## config.mk

```make
export PLATFORM = asap7
export DESIGN_NAME = dcache_arbiter
export DESIGN_NICKNAME = d
export VERILOG_FILES = /design/src/rtl/dcache_arbiter.sv
export SDC_FILE = /design/constraint.sdc
export NUM_CORES = 1
export LEC_CHECK = 0
export BUFFER_PORTS_ARGS = -buffer_cell BUFx4_ASAP7_75t_R
export CAP_MARGIN = 20
export CORE_ASPECT_RATIO = 0.6
export CORE_UTILIZATION = 30
export CORNER = TC
export DETAILED_ROUTE_END_ITERATION = 8
export PLACE_DENSITY = 0.67
export REMOVE_ABC_BUFFERS = 1
export SETUP_SLACK_MARGIN = 2.0
export SYNTH_ARGS = -nofsm -noshare
export SYNTH_HDL_FRONTEND = slang
export SYNTH_SLANG_ARGS = --single-unit
```

## constraint.sdc

```tcl
# times in ps, capacitances in fF
create_clock -name clk_i -period 220 [get_ports clk_i]
set_input_delay 22 -clock clk_i [delete_from_list [all_inputs] [get_ports clk_i]]
set_output_delay 22 -clock clk_i [all_outputs]
set_load 3 [all_outputs]
```

## src/rtl/dcache_arbiter.sv

```systemverilog
// Two-requester data-cache arbiter: requester 0 has priority, requester 1 is
// forced through after STARVE_LIMIT lost arbitrations; one request in flight.
module dcache_arbiter #(
  parameter int unsigned STARVE_LIMIT = 4
) (
  input  logic        clk_i,
  input  logic        reset_ni,
  input  logic        req0_valid_i,
  output logic        req0_ready_o,
  input  logic [31:0] req0_addr_i,
  input  logic [3:0]  req0_we_i,
  input  logic [31:0] req0_din_i,
  input  logic        req1_valid_i,
  output logic        req1_ready_o,
  input  logic [31:0] req1_addr_i,
  input  logic [3:0]  req1_we_i,
  input  logic [31:0] req1_din_i,
  output logic        resp0_valid_o,
  output logic [31:0] resp0_data_o,
  output logic        resp1_valid_o,
  output logic [31:0] resp1_data_o,
  output logic        dcache_req_valid_o,
  input  logic        dcache_req_ready_i,
  output logic [31:0] dcache_addr_o,
  output logic [31:0] dcache_din_o,
  output logic [3:0]  dcache_we_o,
  output logic        dcache_re_o,
  input  logic        dcache_resp_valid_i,
  input  logic [31:0] dcache_dout_i,
  output logic        busy_o
);

  localparam int unsigned CW = $clog2(STARVE_LIMIT + 1);

  typedef enum logic [1:0] {IDLE, ISSUE, WAIT, RESP} state_e;

  state_e        state_q;
  logic [CW-1:0] starve_q;
  logic [31:0]   addr_q;
  logic [31:0]   din_q;
  logic [31:0]   data_q;
  logic [3:0]    we_q;
  logic          winner_q;

  logic        at_limit;
  logic        sel1;
  logic        grant0;
  logic        grant1;
  logic [31:0] resp_word;

  // The reset term keeps the combinational readies at 0 while reset is held.
  assign at_limit  = (starve_q == CW'(STARVE_LIMIT));
  assign sel1      = req1_valid_i && (!req0_valid_i || at_limit);
  assign grant1    = reset_ni && (state_q == IDLE) && sel1;
  assign grant0    = reset_ni && (state_q == IDLE) && req0_valid_i && !sel1;
  assign resp_word = (we_q == 4'b0000) ? dcache_dout_i : 32'h0;

  // NOTE: every state register uses <= so all flops sample the same pre-edge values.
  always_ff @(posedge clk_i or negedge reset_ni) begin
    if (!reset_ni) begin
      state_q  <= IDLE;
      starve_q <= '0;
      addr_q   <= 32'h0;
      din_q    <= 32'h0;
      data_q   <= 32'h0;
      we_q     <= 4'b0000;
      winner_q <= 1'b0;
    end else begin
      case (state_q)
        IDLE: begin
          if (grant0 || grant1) begin
            addr_q   <= grant1 ? req1_addr_i : req0_addr_i;
            we_q     <= grant1 ? req1_we_i   : req0_we_i;
            din_q    <= grant1 ? req1_din_i  : req0_din_i;
            winner_q <= grant1;
            state_q  <= ISSUE;
            if (grant1) begin
              starve_q <= '0;
            end else if (req1_valid_i && !at_limit) begin
              starve_q <= starve_q + CW'(1);
            end
          end
        end
        ISSUE: begin
          if (dcache_req_ready_i) begin
            if (dcache_resp_valid_i) begin
              data_q  <= resp_word;
              state_q <= RESP;
            end else begin
              state_q <= WAIT;
            end
          end
        end
        WAIT: begin
          if (dcache_resp_valid_i) begin
            data_q  <= resp_word;
            state_q <= RESP;
          end
        end
        RESP:    state_q <= IDLE;
        default: state_q <= IDLE;
      endcase
    end
  end

  // Outputs decode only registered state, so they hold no input-to-output paths
  // apart from the readies.
  assign req0_ready_o       = grant0;
  assign req1_ready_o       = grant1;
  assign dcache_req_valid_o = (state_q == ISSUE);
  assign dcache_addr_o      = addr_q;
  assign dcache_din_o       = din_q;
  assign dcache_we_o        = (state_q == ISSUE) ? we_q : 4'b0000;
  assign dcache_re_o        = (state_q == ISSUE) && (we_q == 4'b0000);
  assign resp0_valid_o      = (state_q == RESP) && !winner_q;
  assign resp1_valid_o      = (state_q == RESP) && winner_q;
  assign resp0_data_o       = resp0_valid_o ? data_q : 32'h0;
  assign resp1_data_o       = resp1_valid_o ? data_q : 32'h0;
  assign busy_o             = (state_q != IDLE);

endmodule

```

## asap7_excerpts/config.mk

```make
# Some lines of asap7/config.mk
# The design's config.mk overrides what is set with ?=.
export DONT_USE_CELLS          = *x1p*_ASAP7* *xp*_ASAP7*
export DONT_USE_CELLS          += SDF* ICG*
export PLACE_DENSITY ?= 0.60
export MIN_ROUTING_LAYER       ?= M2
export MIN_CLK_ROUTING_LAYER   ?= M4
export MAX_ROUTING_LAYER       ?= M7
```

## asap7_excerpts/tech.lef

```lef
# Some lines of asap7/lef/asap7_tech_1x_201209.lef
LAYER M2
  TYPE ROUTING ;
  DIRECTION HORIZONTAL ;
  WIDTH 0.018 ;
  PITCH 0.045 0.036 ;
END M2
LAYER M3
  TYPE ROUTING ;
  DIRECTION VERTICAL ;
  PITCH 0.036 ;
  WIDTH 0.018 ;
END M3
LAYER M4
  TYPE ROUTING ;
  DIRECTION HORIZONTAL ;
  PITCH 0.048 ;
  WIDTH 0.024 ;
END M4
LAYER M5
  TYPE ROUTING ;
  DIRECTION VERTICAL ;
  PITCH 0.048 ;
  WIDTH 0.024 ;
END M5
LAYER M6
  TYPE ROUTING ;
  DIRECTION HORIZONTAL ;
  PITCH 0.064 ;
  WIDTH 0.032 ;
END M6
LAYER M7
  TYPE ROUTING ;
  DIRECTION VERTICAL ;
  PITCH 0.064 ;
  WIDTH 0.032 ;
  TYPE ROUTING ;
  DIRECTION VERTICAL ;
END M7
# Some lines of asap7/lef/asap7sc7p5t_28_R_1x_220121a.lef
SITE asap7sc7p5t
  CLASS CORE ;
  SIZE 0.054 BY 0.270 ;
END asap7sc7p5t
```

## asap7_excerpts/setRC.tcl

```tcl
# Some lines of asap7/setRC.tcl
# Resistance in kohm and capacitance in fF, per um of wire. Final timing uses extracted values instead.
set_layer_rc -layer M2 -resistance 4.62311E-02 -capacitance 1.84542E-01
set_layer_rc -layer M3 -resistance 3.63251E-02 -capacitance 1.53955E-01
set_layer_rc -layer M4 -resistance 2.03083E-02 -capacitance 1.89434E-01
set_layer_rc -layer M5 -resistance 1.93005E-02 -capacitance 1.71593E-01
set_layer_rc -layer M6 -resistance 1.18619E-02 -capacitance 1.76146E-01
set_layer_rc -layer M7 -resistance 1.25311E-02 -capacitance 1.47030E-01
set_wire_rc -signal -resistance 3.23151E-02 -capacitance 1.73323E-01
set_wire_rc -clock -resistance 5.13971E-02 -capacitance 1.44549E-01
```

## asap7_excerpts/cells.lib

```liberty
/* An excerpt, not the whole library; the values are those that the flow read. Cells: for some kinds
   of gate, the type with the most instances after synthesis (run 1). Some cells of the worst setup
   path after layout (run 1) are included. Delay tables are given for some arcs of that path.
   Further tables are examples, with their first few index points only. Units and nominal
   conditions, the same in each file, are given once. Everything else is left out. */
/* asap7/lib/NLDM/asap7sc7p5t_AO_RVT_TT_nldm_211120.lib.gz */
library (asap7sc7p5t_AO_RVT_TT_nldm_211120) {
  delay_model : table_lookup;
  capacitive_load_unit (1,ff);
  leakage_power_unit : "1pW";
  time_unit : "1ps";
  voltage_unit : "1V";
  input_threshold_pct_fall : 50;
  input_threshold_pct_rise : 50;
  nom_temperature : 25;
  nom_voltage : 0.7;
  output_threshold_pct_fall : 50;
  output_threshold_pct_rise : 50;
  slew_lower_threshold_pct_fall : 10;
  slew_lower_threshold_pct_rise : 10;
  slew_upper_threshold_pct_fall : 90;
  slew_upper_threshold_pct_rise : 90;
  operating_conditions (PVT_0P7V_25C) {
    process : 1;
    temperature : 25;
    voltage : 0.7;
  }
  cell (AO222x2_ASAP7_75t_R) {
    area : 0.17496;
    leakage_power () {
      value : 205.099;
    }
    pin (Y) {
      direction : output;
      function : "(A1 * A2) + (B1 * B2) + (C1 * C2)";
    }
    pin (A1) {
      direction : input;
      capacitance : 0.547959;
    }
    pin (A2) {
      direction : input;
      capacitance : 0.514666;
    }
    pin (B1) {
      direction : input;
      capacitance : 0.544398;
    }
    pin (B2) {
      direction : input;
      capacitance : 0.499046;
    }
    pin (C1) {
      direction : input;
      capacitance : 0.589144;
    }
    pin (C2) {
      direction : input;
      capacitance : 0.545787;
    }
  }
}
/* asap7/lib/NLDM/asap7sc7p5t_INVBUF_RVT_TT_nldm_220122.lib.gz */
library (asap7sc7p5t_INVBUF_RVT_TT_nldm_211120) {
  lu_table_template (delay_template_7x7_x1) {
    variable_1 : input_net_transition;
    variable_2 : total_output_net_capacitance;
  }
  cell (BUFx3_ASAP7_75t_R) {
    area : 0.08748;
    pin (Y) {
      direction : output;
      function : "A";
      timing () {
        related_pin : "A";
        timing_sense : positive_unate;
        timing_type : combinational;
        cell_fall (delay_template_7x7_x1) {
          index_1 ("5, 10, 20, 40, 80, 160, 320");
          index_2 ("1.44, 2.88, 5.76, 11.52, 23.04, 46.08, 92.16");
          values ( \
            "16.6395, 18.8667, 22.6254, 29.2754, 41.9648, 67.0208, 116.975", \
            "18.3329, 20.5664, 24.3236, 30.9962, 43.6936, 68.7655, 118.733", \
            "22.0225, 24.2364, 27.9728, 34.4761, 47.1618, 72.2073, 122.171", \
            "28.2286, 30.5576, 34.4179, 41.1153, 53.6814, 78.6843, 128.637", \
            "36.802, 39.3076, 43.3931, 50.3196, 63.009, 88.0221, 137.98", \
            "48.5232, 51.374, 55.7983, 62.9923, 75.8811, 100.929, 150.946", \
            "64.3952, 67.6884, 72.6856, 80.5673, 93.6845, 118.575, 168.232" \
          );
        }
      }
    }
    pin (A) {
      direction : input;
      capacitance : 0.62959;
    }
  }
  cell (INVx1_ASAP7_75t_R) {
    area : 0.04374;
    leakage_power () {
      value : 51.1588;
    }
    pin (Y) {
      direction : output;
      function : "!A";
    }
    pin (A) {
      direction : input;
      capacitance : 0.619928;
    }
  }
}
/* asap7/lib/NLDM/asap7sc7p5t_SEQ_RVT_TT_nldm_220123.lib */
library (asap7sc7p5t_SEQ_RVT_TT_nldm_220123) {
  power_lut_template (passive_power_template_7x1) {
    variable_1 : input_transition_time;
  }
  cell (DFFASRHQNx1_ASAP7_75t_R) {
    area : 0.37908;
    leakage_power () {
      value : 288.555;
    }
    pin (QN) {
      direction : output;
      function : "IQN";
    }
    pin (CLK) {
      direction : input;
      capacitance : 0.462899;
      internal_power () {
        when : "(!D * !RESETN * !SETN * !QN)";
        rise_power (passive_power_template_7x1) {
          index_1 ("5, 10");
          values ( \
            "0.267014, 0.264108" \
          );
        }
      }
    }
    pin (D) {
      direction : input;
      capacitance : 0.561679;
    }
    pin (RESETN) {
      direction : input;
      capacitance : 0.73979;
    }
    pin (SETN) {
      direction : input;
      capacitance : 1.07945;
    }
    ff (IQN,IQNN) {
      clear : "!SETN";
      clocked_on : "CLK";
      next_state : "!D";
      preset : "!RESETN";
    }
  }
}
/* asap7/lib/NLDM/asap7sc7p5t_SIMPLE_RVT_TT_nldm_211120.lib.gz */
library (asap7sc7p5t_SIMPLE_RVT_TT_nldm_211120) {
  lu_table_template (delay_template_7x7_x1) {
    variable_1 : input_net_transition;
    variable_2 : total_output_net_capacitance;
  }
  cell (NAND2x1_ASAP7_75t_R) {
    area : 0.08748;
    leakage_power () {
      value : 91.2355;
    }
    pin (Y) {
      direction : output;
      function : "(!A) + (!B)";
    }
    pin (A) {
      direction : input;
      capacitance : 0.990183;
    }
    pin (B) {
      direction : input;
      capacitance : 0.990331;
    }
  }
  cell (NOR2x1_ASAP7_75t_R) {
    area : 0.08748;
    leakage_power () {
      value : 82.0628;
    }
    pin (Y) {
      direction : output;
      function : "(!A * !B)";
      timing () {
        related_pin : "B";
        timing_sense : negative_unate;
        timing_type : combinational;
        cell_rise (delay_template_7x7_x1) {
          index_1 ("5, 10, 20, 40, 80, 160, 320");
          index_2 ("0.72, 1.44, 2.88, 5.76, 11.52, 23.04, 46.08");
          values ( \
            "8.21993, 11.1629, 16.8677, 28.0452, 50.4656, 95.2178, 184.709", \
            "9.71345, 12.7294, 18.3724, 29.6078, 52.0548, 96.8005, 186.4", \
            "12.2779, 15.8252, 21.623, 32.8967, 55.2697, 99.886, 189.438", \
            "15.6756, 20.4139, 27.8606, 39.4473, 61.8779, 106.531, 195.971", \
            "19.9003, 26.358, 36.3008, 51.8688, 75.5422, 120.47, 208.914", \
            "25.2662, 33.8815, 47.4124, 68.0857, 99.8104, 147.629, 237.408", \
            "31.9081, 43.0836, 61.2083, 89.1961, 132.093, 195.567, 292.277" \
          );
        }
      }
    }
    pin (A) {
      direction : input;
      capacitance : 1.00136;
    }
    pin (B) {
      direction : input;
      capacitance : 1.01718;
    }
  }
}
```

Use of the excerpt's cells after synthesis (run 1).
Cells by type: DFFASRHQNx1 (number 106, area of all instances 40.182 um^2); INVx1 (number 78, area of all instances 3.412 um^2); AO222x2 (number 67, area of all instances 11.722 um^2); NOR2x1 (number 64, area of all instances 5.599 um^2); NAND2x1 (number 36, area of all instances 3.149 um^2); BUFx3 (number 4, area of all instances 0.350 um^2); types not in the excerpt (24) (number 145, area of all instances 18.969 um^2); total (number 500, area of all instances 83.383 um^2).

Slew, load and delay along the final worst setup path (run 1). Loads are pin plus wire capacitance. Wire resistance can move a delay away from a plain table lookup.

Path kind: register to output. Launch clock arrival: 56.7 ps.

Arc by arc: DFFASRHQNx1 (pins CLK->QN, edges rise->fall, wire delay to the input 0.0 ps, input slew 19.8 ps, load capacitance 1.35 fF, arc delay 62.4 ps, arrival at the output 119.1 ps); BUFx3 (pins A->Y, edges fall->fall, wire delay to the input 0.1 ps, input slew 26.7 ps, load capacitance 4.17 fF, arc delay 27.7 ps, arrival at the output 147.0 ps); OR3x2 (pins C->Y, edges fall->fall, wire delay to the input 0.8 ps, input slew 15.3 ps, load capacitance 8.53 fF, arc delay 52.2 ps, arrival at the output 200.0 ps); BUFx6f (pins A->Y, edges fall->fall, wire delay to the input 1.9 ps, input slew 41.9 ps, load capacitance 10.59 fF, arc delay 32.0 ps, arrival at the output 233.9 ps); NOR2x1 (pins B->Y, edges fall->rise, wire delay to the input 2.9 ps, input slew 21.6 ps, load capacitance 1.18 fF, arc delay 14.9 ps, arrival at the output 251.7 ps); BUFx4f (pins A->Y, edges rise->rise, wire delay to the input 0.1 ps, input slew 19.6 ps, load capacitance 3.29 fF, arc delay 21.6 ps, arrival at the output 273.5 ps).

Data arrival time: 273.9 ps. Required time: 198.0 ps. Slack: -75.9 ps.

==> results of run 1 <==
cell families (layout without fill, tap and decap cells):
logic type                after synthesis  in the layout  synth area share (%)
DFF                                   106            106                  48.2
and+or+nand+nor                       120            120                  12.9
other                                   1            106                0.0525
buffers and inverters                 128            634                  9.39
xor gates and xnor gates                1              1                 0.192
AOI/OAI and AO/OA                     144            144                  29.3
state kept, by name (all words and copies together), names as in the netlist:
signal	count
data_q	32
winner_q	1
state_q	2
dcache_din_o	32
dcache_addr_o	32
we_q	4
starve_q	3
where the power goes:
part | switching [mW] | total, mW | internal (mW)
logic | 0.919 | 1.97 | 1.05
registers | 0.172 | 1.05 | 0.882
clock network | 0.208 | 0.394 | 0.186
total | 1.30 | 3.42 | 2.12
cells in the final DEF (no fill, tap or decap), types with 4 or more instances in the layout:
master / n
AND3x1: 6
AO211x2: 32
AO21x1: 5
AO222x2: 67
BUFx12f: 18
BUFx16f: 4
BUFx2: 138
BUFx3: 26
BUFx4: 239
BUFx4f: 33
BUFx6f: 77
BUFx8: 10
DFFASRHQNx1: 106
INVx1: 77
NAND2x1: 33
NOR2x1: 49
NOR2x2: 15
OAI21x1: 34
TIEHIx1: 106
final timing paths:
| path | start | end | slack (ps) | cells past startpoint |
|---|---|---|---|---|
| min in group asynchronous | reset_ni | state_q[1]$_DFFE_PN0P_ | 11 | 4 |
| min reg2reg | data_q[12]$_DFFE_PN0P_ | data_q[12]$_DFFE_PN0P_ | 65 | 1 |
| max | state_q[1]$_DFFE_PN0P_ | resp1_data_o[25] | -76 | 5 |
| min | req0_addr_i[9] | dcache_addr_o[9]$_DFFE_PN0P_ | 8 | 3 |
| max reg2reg | state_q[0]$_DFFE_PN0P_ | dcache_addr_o[1]$_DFFE_PN0P_ | -62 | 8 |
| max in group asynchronous | reset_ni | data_q[18]$_DFFE_PN0P_ | 112 | 4 |
metal layers:
metal / global-route usage (%) / vias to the layer above / part of all wire, %
M1: - / 2884 / -
M2: 24.6 / 4316 / 39
M3: 17.0 / 678 / 41
M4: 4.76 / 218 / 13
M5: 4.19 / 2 / 6.8
M6: 0 / 0 / 0
M7: 0 / - / 0
cell type report:
cell class                      count  area [um^2]  share of cell area (%)
Clock inverter                      5        0.437                   0.294
Tap cell                           94         2.74                    1.84
Multi-Input combinational cell    265         36.6                    24.6
Sequential cell                   106         40.2                    27.0
Timing Repair Buffer              538         58.7                    39.4
Clock buffer                       11         1.95                    1.31
Inverter                           80         3.59                    2.41
Tie cell                          106         4.64                    3.12
worst max-delay path, cell delays in order (launching register included):
cell and delay [ps]:
DFFASRHQNx1 62, BUFx3 28, OR3x2 52, BUFx6f 32, NOR2x1 15, BUFx4f 22
stage by stage:
step / hold WS (ps) / utilization, %
3_5_place_dp: 39.7 / 45.1
3_3_place_gp: 39.6 / 45.1
4_1_cts: 5.01 / 54.0
6_report: 8.15 / 54.6
5_1_grt: 4.21 / 54.6
2_1_floorplan: 0.837 / -
what timing repair did:
action / CTS / global route
pin swaps: 87 / 9
endpoints found under the setup margin: 177 / 181
resized for setup: 204 / 40
setup buffers: 26 / 12
cloned: 17 / 3
hold endpoints to repair: 70 / 0
hold buffers: 138 / 0
==> out/qor.yml, run 1 <==
power_and_ir_drop:
  fin_total_pwr_mw: 3.42
  vdd_drop_max_mv: 9.91
  p_leak_nw: 145
  power.density_mw_per_mm2: 23000
layout:
  fin_area_um2: 149
  fillCellCount: 1215
  drive_above_1_share_pct: 61.8
  synthToLayoutAreaGrowth_pct: 78.5
  fin_nets: 1280
  fin_cells: 1205
  antenna_cells: 0
die:
  coreArea_um2: 273
  die-height_um: 14.9
  io_pins: 313
  die_w_um: 23.5
  start_util_pct: 30.6
  num_rows: 47
  die_area_um2: 351
logic_synthesis:
  synth_cells: 500
  ys.warnings.count: 1
  yosysSeqAreaShare_pct: 48.2
  synthTopCellsByCount: "106 x DFFASRHQNx1, 78 x INVx1, 67 x AO222x2, 64 x NOR2x1, 36 x NAND2x1"
  synth_top_area_share_pct: 48.2
  netlist_area_um2: 83.4
  avgSynthCellArea_um2: 0.167
  yosysMostFrequentCell: "DFFASRHQNx1"
  synthTopCellsByArea: "DFFASRHQNx1 48%, AO222x2 14%, AO211x2 9.0%"
  synth_largest_area_cell: "DFFASRHQNx1"
  ys.flop_type: "DFFASRHQNx1"
  ys_ff_latch: 106
  ys_async_sr_fraction_pct: 100
  ys_types: 30
placement:
  place_area_um2: 123
  gp_congestion: 0.567
  port_buffers: 312
  place_hpwl_mm: 1.96
  dpl_worst_slack_ps: -40.1
  place_inst: 1001
clocking:
  clk_latency_ps: 58
  clkTransAtPathRegs_ps: 20
  cts_sinks: 106
  cts_buffers: 9
  ctsRootBufferMaster: "BUFx8"
  cts_max_path_buffers: 2
  ctsHtreeMaxLevel: 3
  cts_tree: "built"
critical_path:
  crit_path_start_kind: "flip-flop"
  setup.worst_path.class: "flip-flop to output pin"
  cp-end-kind: "output pin"
  crit_fanout: 9
  crit_arrival_ps: 274
  cp.required_ps: 198
drt:
  m2_length_mm: 1.17
  wl_per_cell_um: 2.48
  avgViaCountPerCell: 6.72
  first_pass_iters: 3
  wl_m3_mm: 1.23
  drtAntennaViolNets: 0
  drc_errors: 0
  wl_m4_um: 390
  routed_wl_mm: 2.99
  routed-via-count: 8098
  drt_iter0_markers: 136
global_routing:
  track_usage_pct: 10.2
  overflow: 0
  grt_pass1_wl_mm: 4.42
  grt_max_degree: 62
  grt_pass1_vias: 7686
sta:
  fin_worst_skew_ps: 3.70
  drv_slew: 0
  period_share_pct: 134
  hold_violations: 0
  fin_tns_setup_ps: -10058
  setup_viol: 180
  slew_headroom_pct: 33.7
  rsz0062_at_grt: "true"
  tightest_slew_ps: 212
  fin_crit_ps: 296
  layout_setup_ws_ps: -75.9
  fmax_mhz: 3380
outcome:
  violations: "negative setup slack"
  status: "complete, but fails checks"
hold_path:
  hp-class: "input pin to flip-flop"
flow_run:
  maxCapViolations: 0
Note: power is estimated with default switching activity, not from simulation.
==> run 2: changes to the inputs <==
--- a/config.mk
+++ b/config.mk
@@ -5,15 +5,17 @@
 export SDC_FILE = /design/constraint.sdc
 export NUM_CORES = 1
 export LEC_CHECK = 0
+export ABC_AREA = 1
 export BUFFER_PORTS_ARGS = -buffer_cell BUFx4_ASAP7_75t_R
 export CAP_MARGIN = 20
 export CORE_ASPECT_RATIO = 0.6
 export CORE_UTILIZATION = 30
 export CORNER = TC
 export DETAILED_ROUTE_END_ITERATION = 8
-export PLACE_DENSITY = 0.67
+export PLACE_DENSITY = 0.65
 export REMOVE_ABC_BUFFERS = 1
 export SETUP_SLACK_MARGIN = 2.0
+export SKIP_CTS_REPAIR_TIMING = 1
 export SYNTH_ARGS = -nofsm -noshare
 export SYNTH_HDL_FRONTEND = slang
 export SYNTH_SLANG_ARGS = --single-unit
==> out/qor.yml, run 2 <==
critical_path:
  crit_fanout: 12  # +3
  cp.required_ps: 198  # about the same
  setup.worst_path.class: "flip-flop to output pin"
  crit_path_start_kind: "flip-flop"
  cp-end-kind: "output pin"
  crit_arrival_ps: 276  # +2 ps
  worstSetupStartpoint: "state_q[0]$_DFFE_PN0P_"
  r2r_start: "state_q[0]$_DFFE_PN0P_"
placement:
  gp_congestion: 0.570  # +0.48%
  place_inst: 1416  # +41%
  port_buffers: 312  # unchanged
  dpl_worst_slack_ps: -41.6  # -1.41 ps
  place_hpwl_mm: 2.49  # +27%
sta:
  period_share_pct: 136  # +1.0 points
  tightest_slew_ps: 173  # -38.7 ps
  fin_tns_setup_ps: -10802  # -744 ps
  fmax_mhz: 3350  # -0.77%
  fin_crit_ps: 298  # +2.30 ps
  rsz0062_at_grt: "true"
  setup_viol: 179  # -0.56%
  fin_worst_skew_ps: 3.38  # -0.323 ps
  hold_violations: 0  # unchanged
  slew_headroom_pct: 45.8  # +12 points
  drv_slew: 0  # unchanged
  layout_setup_ws_ps: -78.2  # -2.30 ps
die:
  coreArea_um2: 349  # +28%
  num_rows: 53  # +13%
  die_w_um: 26.4  # +12%
  die-height_um: 16.6  # +12%
  io_pins: 313  # unchanged
  start_util_pct: 30.8  # +0.19 points
  die_area_um2: 440  # +25%
power_and_ir_drop:
  vdd_drop_max_mv: 10.6  # +7.2%
  p_leak_nw: 145  # +0.12%
  power_frac_seq_pct: 27.5  # -3.4 points
  p_sw_mw: 1.76  # +35%
  p_clk_share_pct: 10.1  # -1.4 points
  internal-power_mw: 2.26  # +6.5%
  power.density_mw_per_mm2: 24400  # +6.3%
  p_sw_share_pct: 43.8  # +5.8 points
  combPwrFrac_pct: 62.3  # +4.7 points
layout:
  synthToLayoutAreaGrowth_pct: 53.4
  fillCellCount: 1844  # +52%
  final_cell_mix: "304 x BUFx4, 177 x INVx1, 169 x NAND2x1, 136 x AOI21x1"
  antenna_cells: 0  # unchanged
  fin_nets: 1629  # +27%
  fin_cells: 1565  # +30%
  final_common_cell: "BUFx4"
  drive_above_1_share_pct: 42.6  # -19 points
outcome:
  status: "complete, but fails checks"
  violations: "negative setup slack"
logic_synthesis:
  ys_types: 22  # -27%
  ys.flop_type: "DFFASRHQNx1"
  avgSynthCellArea_um2: 0.122  # -27%
  ys.warnings.count: 1  # unchanged
  synthTopCellsByArea: "DFFASRHQNx1 37%, AOI21x1 15%, NAND2x1 14%"
  synth_top_area_share_pct: 37.5  # -11 points
  synth_largest_area_cell: "DFFASRHQNx1"
  synth_cells: 880  # +76%
  ys_ff_latch: 106  # unchanged
  synthTopCellsByCount: "179 x INVx1, 169 x NAND2x1, 136 x AOI21x1, 106 x DFFASRHQNx1, 72 x NOR2x1"
  ys_async_sr_fraction_pct: 100  # unchanged
  yosysMostFrequentCell: "INVx1"
  yosysSeqAreaShare_pct: 37.5  # -11 points
  netlist_area_um2: 107  # +29%
clocking:
  ctsRootBufferMaster: "BUFx8"
  cts_max_path_buffers: 2  # unchanged
  ctsHtreeMaxLevel: 3  # unchanged
  cts_tree: "built"
  clk_latency_ps: 57  # about the same
  cts_buffers: 9  # unchanged
  cts_sinks: 106  # unchanged
  clkTransAtPathRegs_ps: 20  # about the same
hold_path:
  hp-class: "input pin to flip-flop"
  hp-start: "req0_addr_i[1]"
drt:
  drc_errors: 0  # unchanged
  drt_iter0_markers: 97  # -29%
  wl_m3_mm: 1.41  # +15%
  wl_per_cell_um: 2.08  # -16%
  m2_length_mm: 1.28  # +10%
  routed_wl_mm: 3.26  # +9.1%
  wl_m4_um: 308  # -21%
  routed-via-count: 9537  # +18%
  drtAntennaViolNets: 0  # unchanged
  first_pass_iters: 3  # unchanged
  avgViaCountPerCell: 6.09  # -9.3%
global_routing:
  grt_pass1_wl_mm: 4.71  # +6.5%
  grt_max_degree: 77  # +24%
  overflow: 0  # unchanged
  grt_pass1_vias: 8448  # +9.9%
  track_usage_pct: 8.56  # -1.6 points
flow_run:
  maxCapViolations: 0  # unchanged
-- run 2: cell count changes in the layout (fill, tap and decap cells not counted), sizes merged, moves of 19 or more --
cell / change
INV: +97
AO222: -67
AO211: -32
AND2: +63
NAND2: +136
OAI21: +34
AOI21: +135
BUF: -19
-- run 2: critical path, stage by stage, from the launching register on --
cell and delay (ps):
DFFASRHQNx1 73, INVx2 20, AND3x2 40, BUFx6f 25
AND2x2 26, BUFx4 26
-- run 2: layout make-up --
class,count,area (um^2),area share (%)
multi-input cells,535,54.1,32.9
repair buffers,518,52.2,31.7
flip-flops and latches,106,40.2,24.4
inverters,179,7.86,4.78
tie cells,106,4.64,2.82
well taps,106,3.09,1.88
clock buffers,12,2.19,1.33
clock inverters,3,0.233,0.142
-- run 2: worst paths after layout --
check	endpoint	slack (ps)	cells past startpoint
setup / recovery	resp1_data_o[26]	-78	5
hold / removal	dcache_addr_o[1]$_DFFE_PN0P_	3	5
setup reg to reg	dcache_din_o[28]$_DFFE_PN0P_	-77	9
hold reg to reg	data_q[26]$_DFFE_PN0P_	67	3
max in group asynchronous	dcache_din_o[15]$_DFFE_PN0P_	77	4
min in group asynchronous	data_q[7]$_DFFE_PN0P_	14	3
-- run 2: power groups by stage --
stage	clock, mW	combinational (mW)	sequential [mW]
floorplan	0	1.49	1.10
global placement	0	2.31	1.12
detailed placement	0	2.33	1.12
CTS	0.417	2.33	1.10
global route	0.435	2.63	1.12
finish	0.406	2.51	1.11
-- run 2: per-layer routing --
| metal | part of all wire (%) | vias to the layer above | track usage, % |
|---|---|---|---|
| M3 | 43 | 601 | 14.4 |
| M6 | 0 | 0 | 0 |
| M2 | 39 | 5014 | 19.6 |
| M4 | 9.5 | 248 | 4.19 |
| M7 | 0 | - | 0 |
| M1 | - | 3672 | - |
| M5 | 7.9 | 2 | 4.50 |
-- run 2: cells by family after synthesis --
group | Yosys count | share of synthesized area, %
other | 1 | 0.0408
and+or+nand+nor | 324 | 26.7
xor gates and xnor gates | 3 | 0.449
buffers and inverters | 238 | 12.7
AOI/OAI and AO/OA | 208 | 22.6
DFF | 106 | 37.5
-- run 2: per-stage QoR --
stage	total power, mW	util [%]	area (um^2)	hold slack [ps]
after floorplan	2.59	-	106	0.837
after global placement	3.43	42.9	149	52.4
after detailed placement	3.45	42.9	149	52.6
after CTS	3.85	43.6	152	-15.5
after global routing	4.19	47.2	164	-0.139
final	4.02	47.2	164	3.11
==> run 3: changes to the inputs <==
--- a/config.mk
+++ b/config.mk
@@ -12,7 +12,7 @@
 export CORE_UTILIZATION = 30
 export CORNER = TC
 export DETAILED_ROUTE_END_ITERATION = 8
-export PLACE_DENSITY = 0.65
+export PLACE_DENSITY = 0.63
 export REMOVE_ABC_BUFFERS = 1
 export SETUP_SLACK_MARGIN = 2.0
 export SKIP_CTS_REPAIR_TIMING = 1
==> constraint.sdc (replaced) <==
# times in ps, capacitances in fF
create_clock -name clk_i -period 279 [get_ports clk_i]
set_input_delay 27.9 -clock clk_i [delete_from_list [all_inputs] [get_ports clk_i]]
set_output_delay 27.9 -clock clk_i [all_outputs]
set_load 3 [all_outputs]
==> out/qor.yml, run 3 (synthesized netlist as in run 2, its figures left out) <==
outcome:
  status: "complete, but fails checks"
  violations: "negative setup slack"
sta:
  rsz0062_at_grt: "true"
  hold_slack_ps: 7.50  # +4.38 ps
  period_share_pct: 106
  tightest_slew_ps: 227  # +54.0 ps
  hold_violations: 0  # unchanged
  drv_slew: 0  # unchanged
  fin_crit_ps: 294
  slew_headroom_pct: 28.9  # -17 points
  fin_worst_skew_ps: 3.67  # +0.291 ps
  setup_viol: 67  # -63%
  layout_setup_ws_ps: -15.5  # +62.7 ps
  fin_tns_setup_ps: -759  # +10,043 ps
  fmax_mhz: 3400
drt:
  first_pass_iters: 4  # +1
  wl_per_cell_um: 2.11  # +1.3%
  drtAntennaViolNets: 0  # unchanged
  drc_errors: 0  # unchanged
  drt_iter0_markers: 92  # -5.2%
  routed_wl_mm: 3.22  # -1.2%
  avgViaCountPerCell: 6.14  # +0.80%
  routed-via-count: 9380  # -1.6%
clocking:
  cts_max_path_buffers: 2  # unchanged
  cts_buffers: 9  # unchanged
  cts_tree: "built"
  ctsHtreeMaxLevel: 3  # unchanged
  clk_latency_ps: 58  # about the same
  ctsRootBufferMaster: "BUFx8"
  clkTransAtPathRegs_ps: 21  # +2 ps
  cts_sinks: 106  # unchanged
hold_path:
  hp-class: "input pin to asynchronous set/reset pin"
layout:
  final_common_cell: "BUFx4"
  fin_nets: 1590  # -2.4%
  fillCellCount: 1860  # +0.87%
  fin_cells: 1527  # -2.4%
  synthToLayoutAreaGrowth_pct: 54.8
  antenna_cells: 0  # unchanged
  drive_above_1_share_pct: 40.5  # -2.2 points
  final_cell_mix: "260 x BUFx4, 177 x INVx1, 169 x NAND2x1, 136 x AOI21x1"
critical_path:
  crit_arrival_ps: 267  # -10 ps
  crit_path_start_kind: "flip-flop"
  cp-end-kind: "output pin"
  crit_fanout: 8  # -4
  setup.worst_path.class: "flip-flop to output pin"
  cp.required_ps: 251  # +53 ps
global_routing:
  grt_max_degree: 107  # +39%
  track_usage_pct: 8.18  # -0.38 points
  grt_pass1_wl_mm: 4.53  # -3.8%
  overflow: 0  # unchanged
  grt_pass1_vias: 8127  # -3.8%
die:
  coreArea_um2: 349  # unchanged
  die_w_um: 26.4  # unchanged
  die_area_um2: 440  # unchanged
  die-height_um: 16.6  # unchanged
  num_rows: 53  # unchanged
  io_pins: 313  # unchanged
  start_util_pct: 30.8  # unchanged
placement:
  port_buffers: 312  # unchanged
  place_hpwl_mm: 2.32  # -6.8%
  place_inst: 1386  # -2.1%
  gp_congestion: 0.560  # -1.8%
  dpl_worst_slack_ps: 11.9  # +53.5 ps
flow_run:
  maxCapViolations: 0  # unchanged
power_and_ir_drop:
  power.density_mw_per_mm2: 18600  # -24%
  p_leak_nw: 155  # +6.8%
  vdd_drop_max_mv: 7.39  # -30%
run 3: cell count changes in the layout (fill, tap and decap cells not counted), sizes merged:
cell / previous run / this run
BUF: 530 / 488
CKINVDC: 0 / 2
INV: 182 / 184
run 3: worst max-delay path: stages, from the launching register on:
cell         delay, ps
DFFASRHQNx1         71
INVx2               21
AND3x4              43
BUFx12f             28
AND2x4              20
BUFx6f              17
run 3: final timing paths:
| check | startpoint | endpoint | slack (ps) | cells after the start |
|---|---|---|---|---|
| worst min-delay path | reset_ni | data_q[30]$_DFFE_PN0P_ | 7 | 2 |
| worst min register to register | starve_q[2]$_DFFE_PN0P_ | starve_q[2]$_DFFE_PN0P_ | 67 | 1 |
| worst max-delay path | state_q[0]$_DFFE_PN0P_ | resp1_data_o[9] | -15 | 5 |
| worst max register to register | state_q[1]$_DFFE_PN0P_ | dcache_addr_o[7]$_DFFE_PN0P_ | 5 | 8 |
| max in group asynchronous | reset_ni | dcache_din_o[23]$_DFFE_PN0P_ | 200 | 2 |
| min in group clk_i | req0_din_i[26] | dcache_din_o[26]$_DFFE_PN0P_ | 8 | 5 |
run 3: layout make-up:
type | count | area, um^2 | share of cell area, %
clock buffer | 9 | 1.57 | 0.949
clock inverter | 7 | 1.15 | 0.694
inverter | 179 | 7.86 | 4.73
multi-input combinational | 535 | 56.5 | 34.0
sequential | 106 | 40.2 | 24.2
tap | 106 | 3.09 | 1.86
tie | 106 | 4.64 | 2.79
timing repair buffer | 479 | 51.0 | 30.7
run 3: stage by stage:
stage                     power (mW)  cell area (um^2)  utilization [%]
final                           3.09               166             47.6
after global routing            3.22               166             47.6
after CTS                       2.94               149             42.8
after detailed placement        2.63               146             42.0
after global placement          2.62               146             42.0
after floorplan                 2.10               106                -
run 3: power breakdown:
part           switching (mW)  total [mW]  internal [mW]
clock network           0.182       0.309          0.127
logic                    1.08        1.91          0.826
registers               0.144       0.875          0.732
run 3: metal layers:
layer  track usage (%)  up-vias  wire (um)
M4                3.76      233        327
M6                   0        0          0
M5                4.42        2        230
M2                18.7     4960       1270
M1                   -     3595          -
M7                   0        -          0
M3                13.9      590       1390
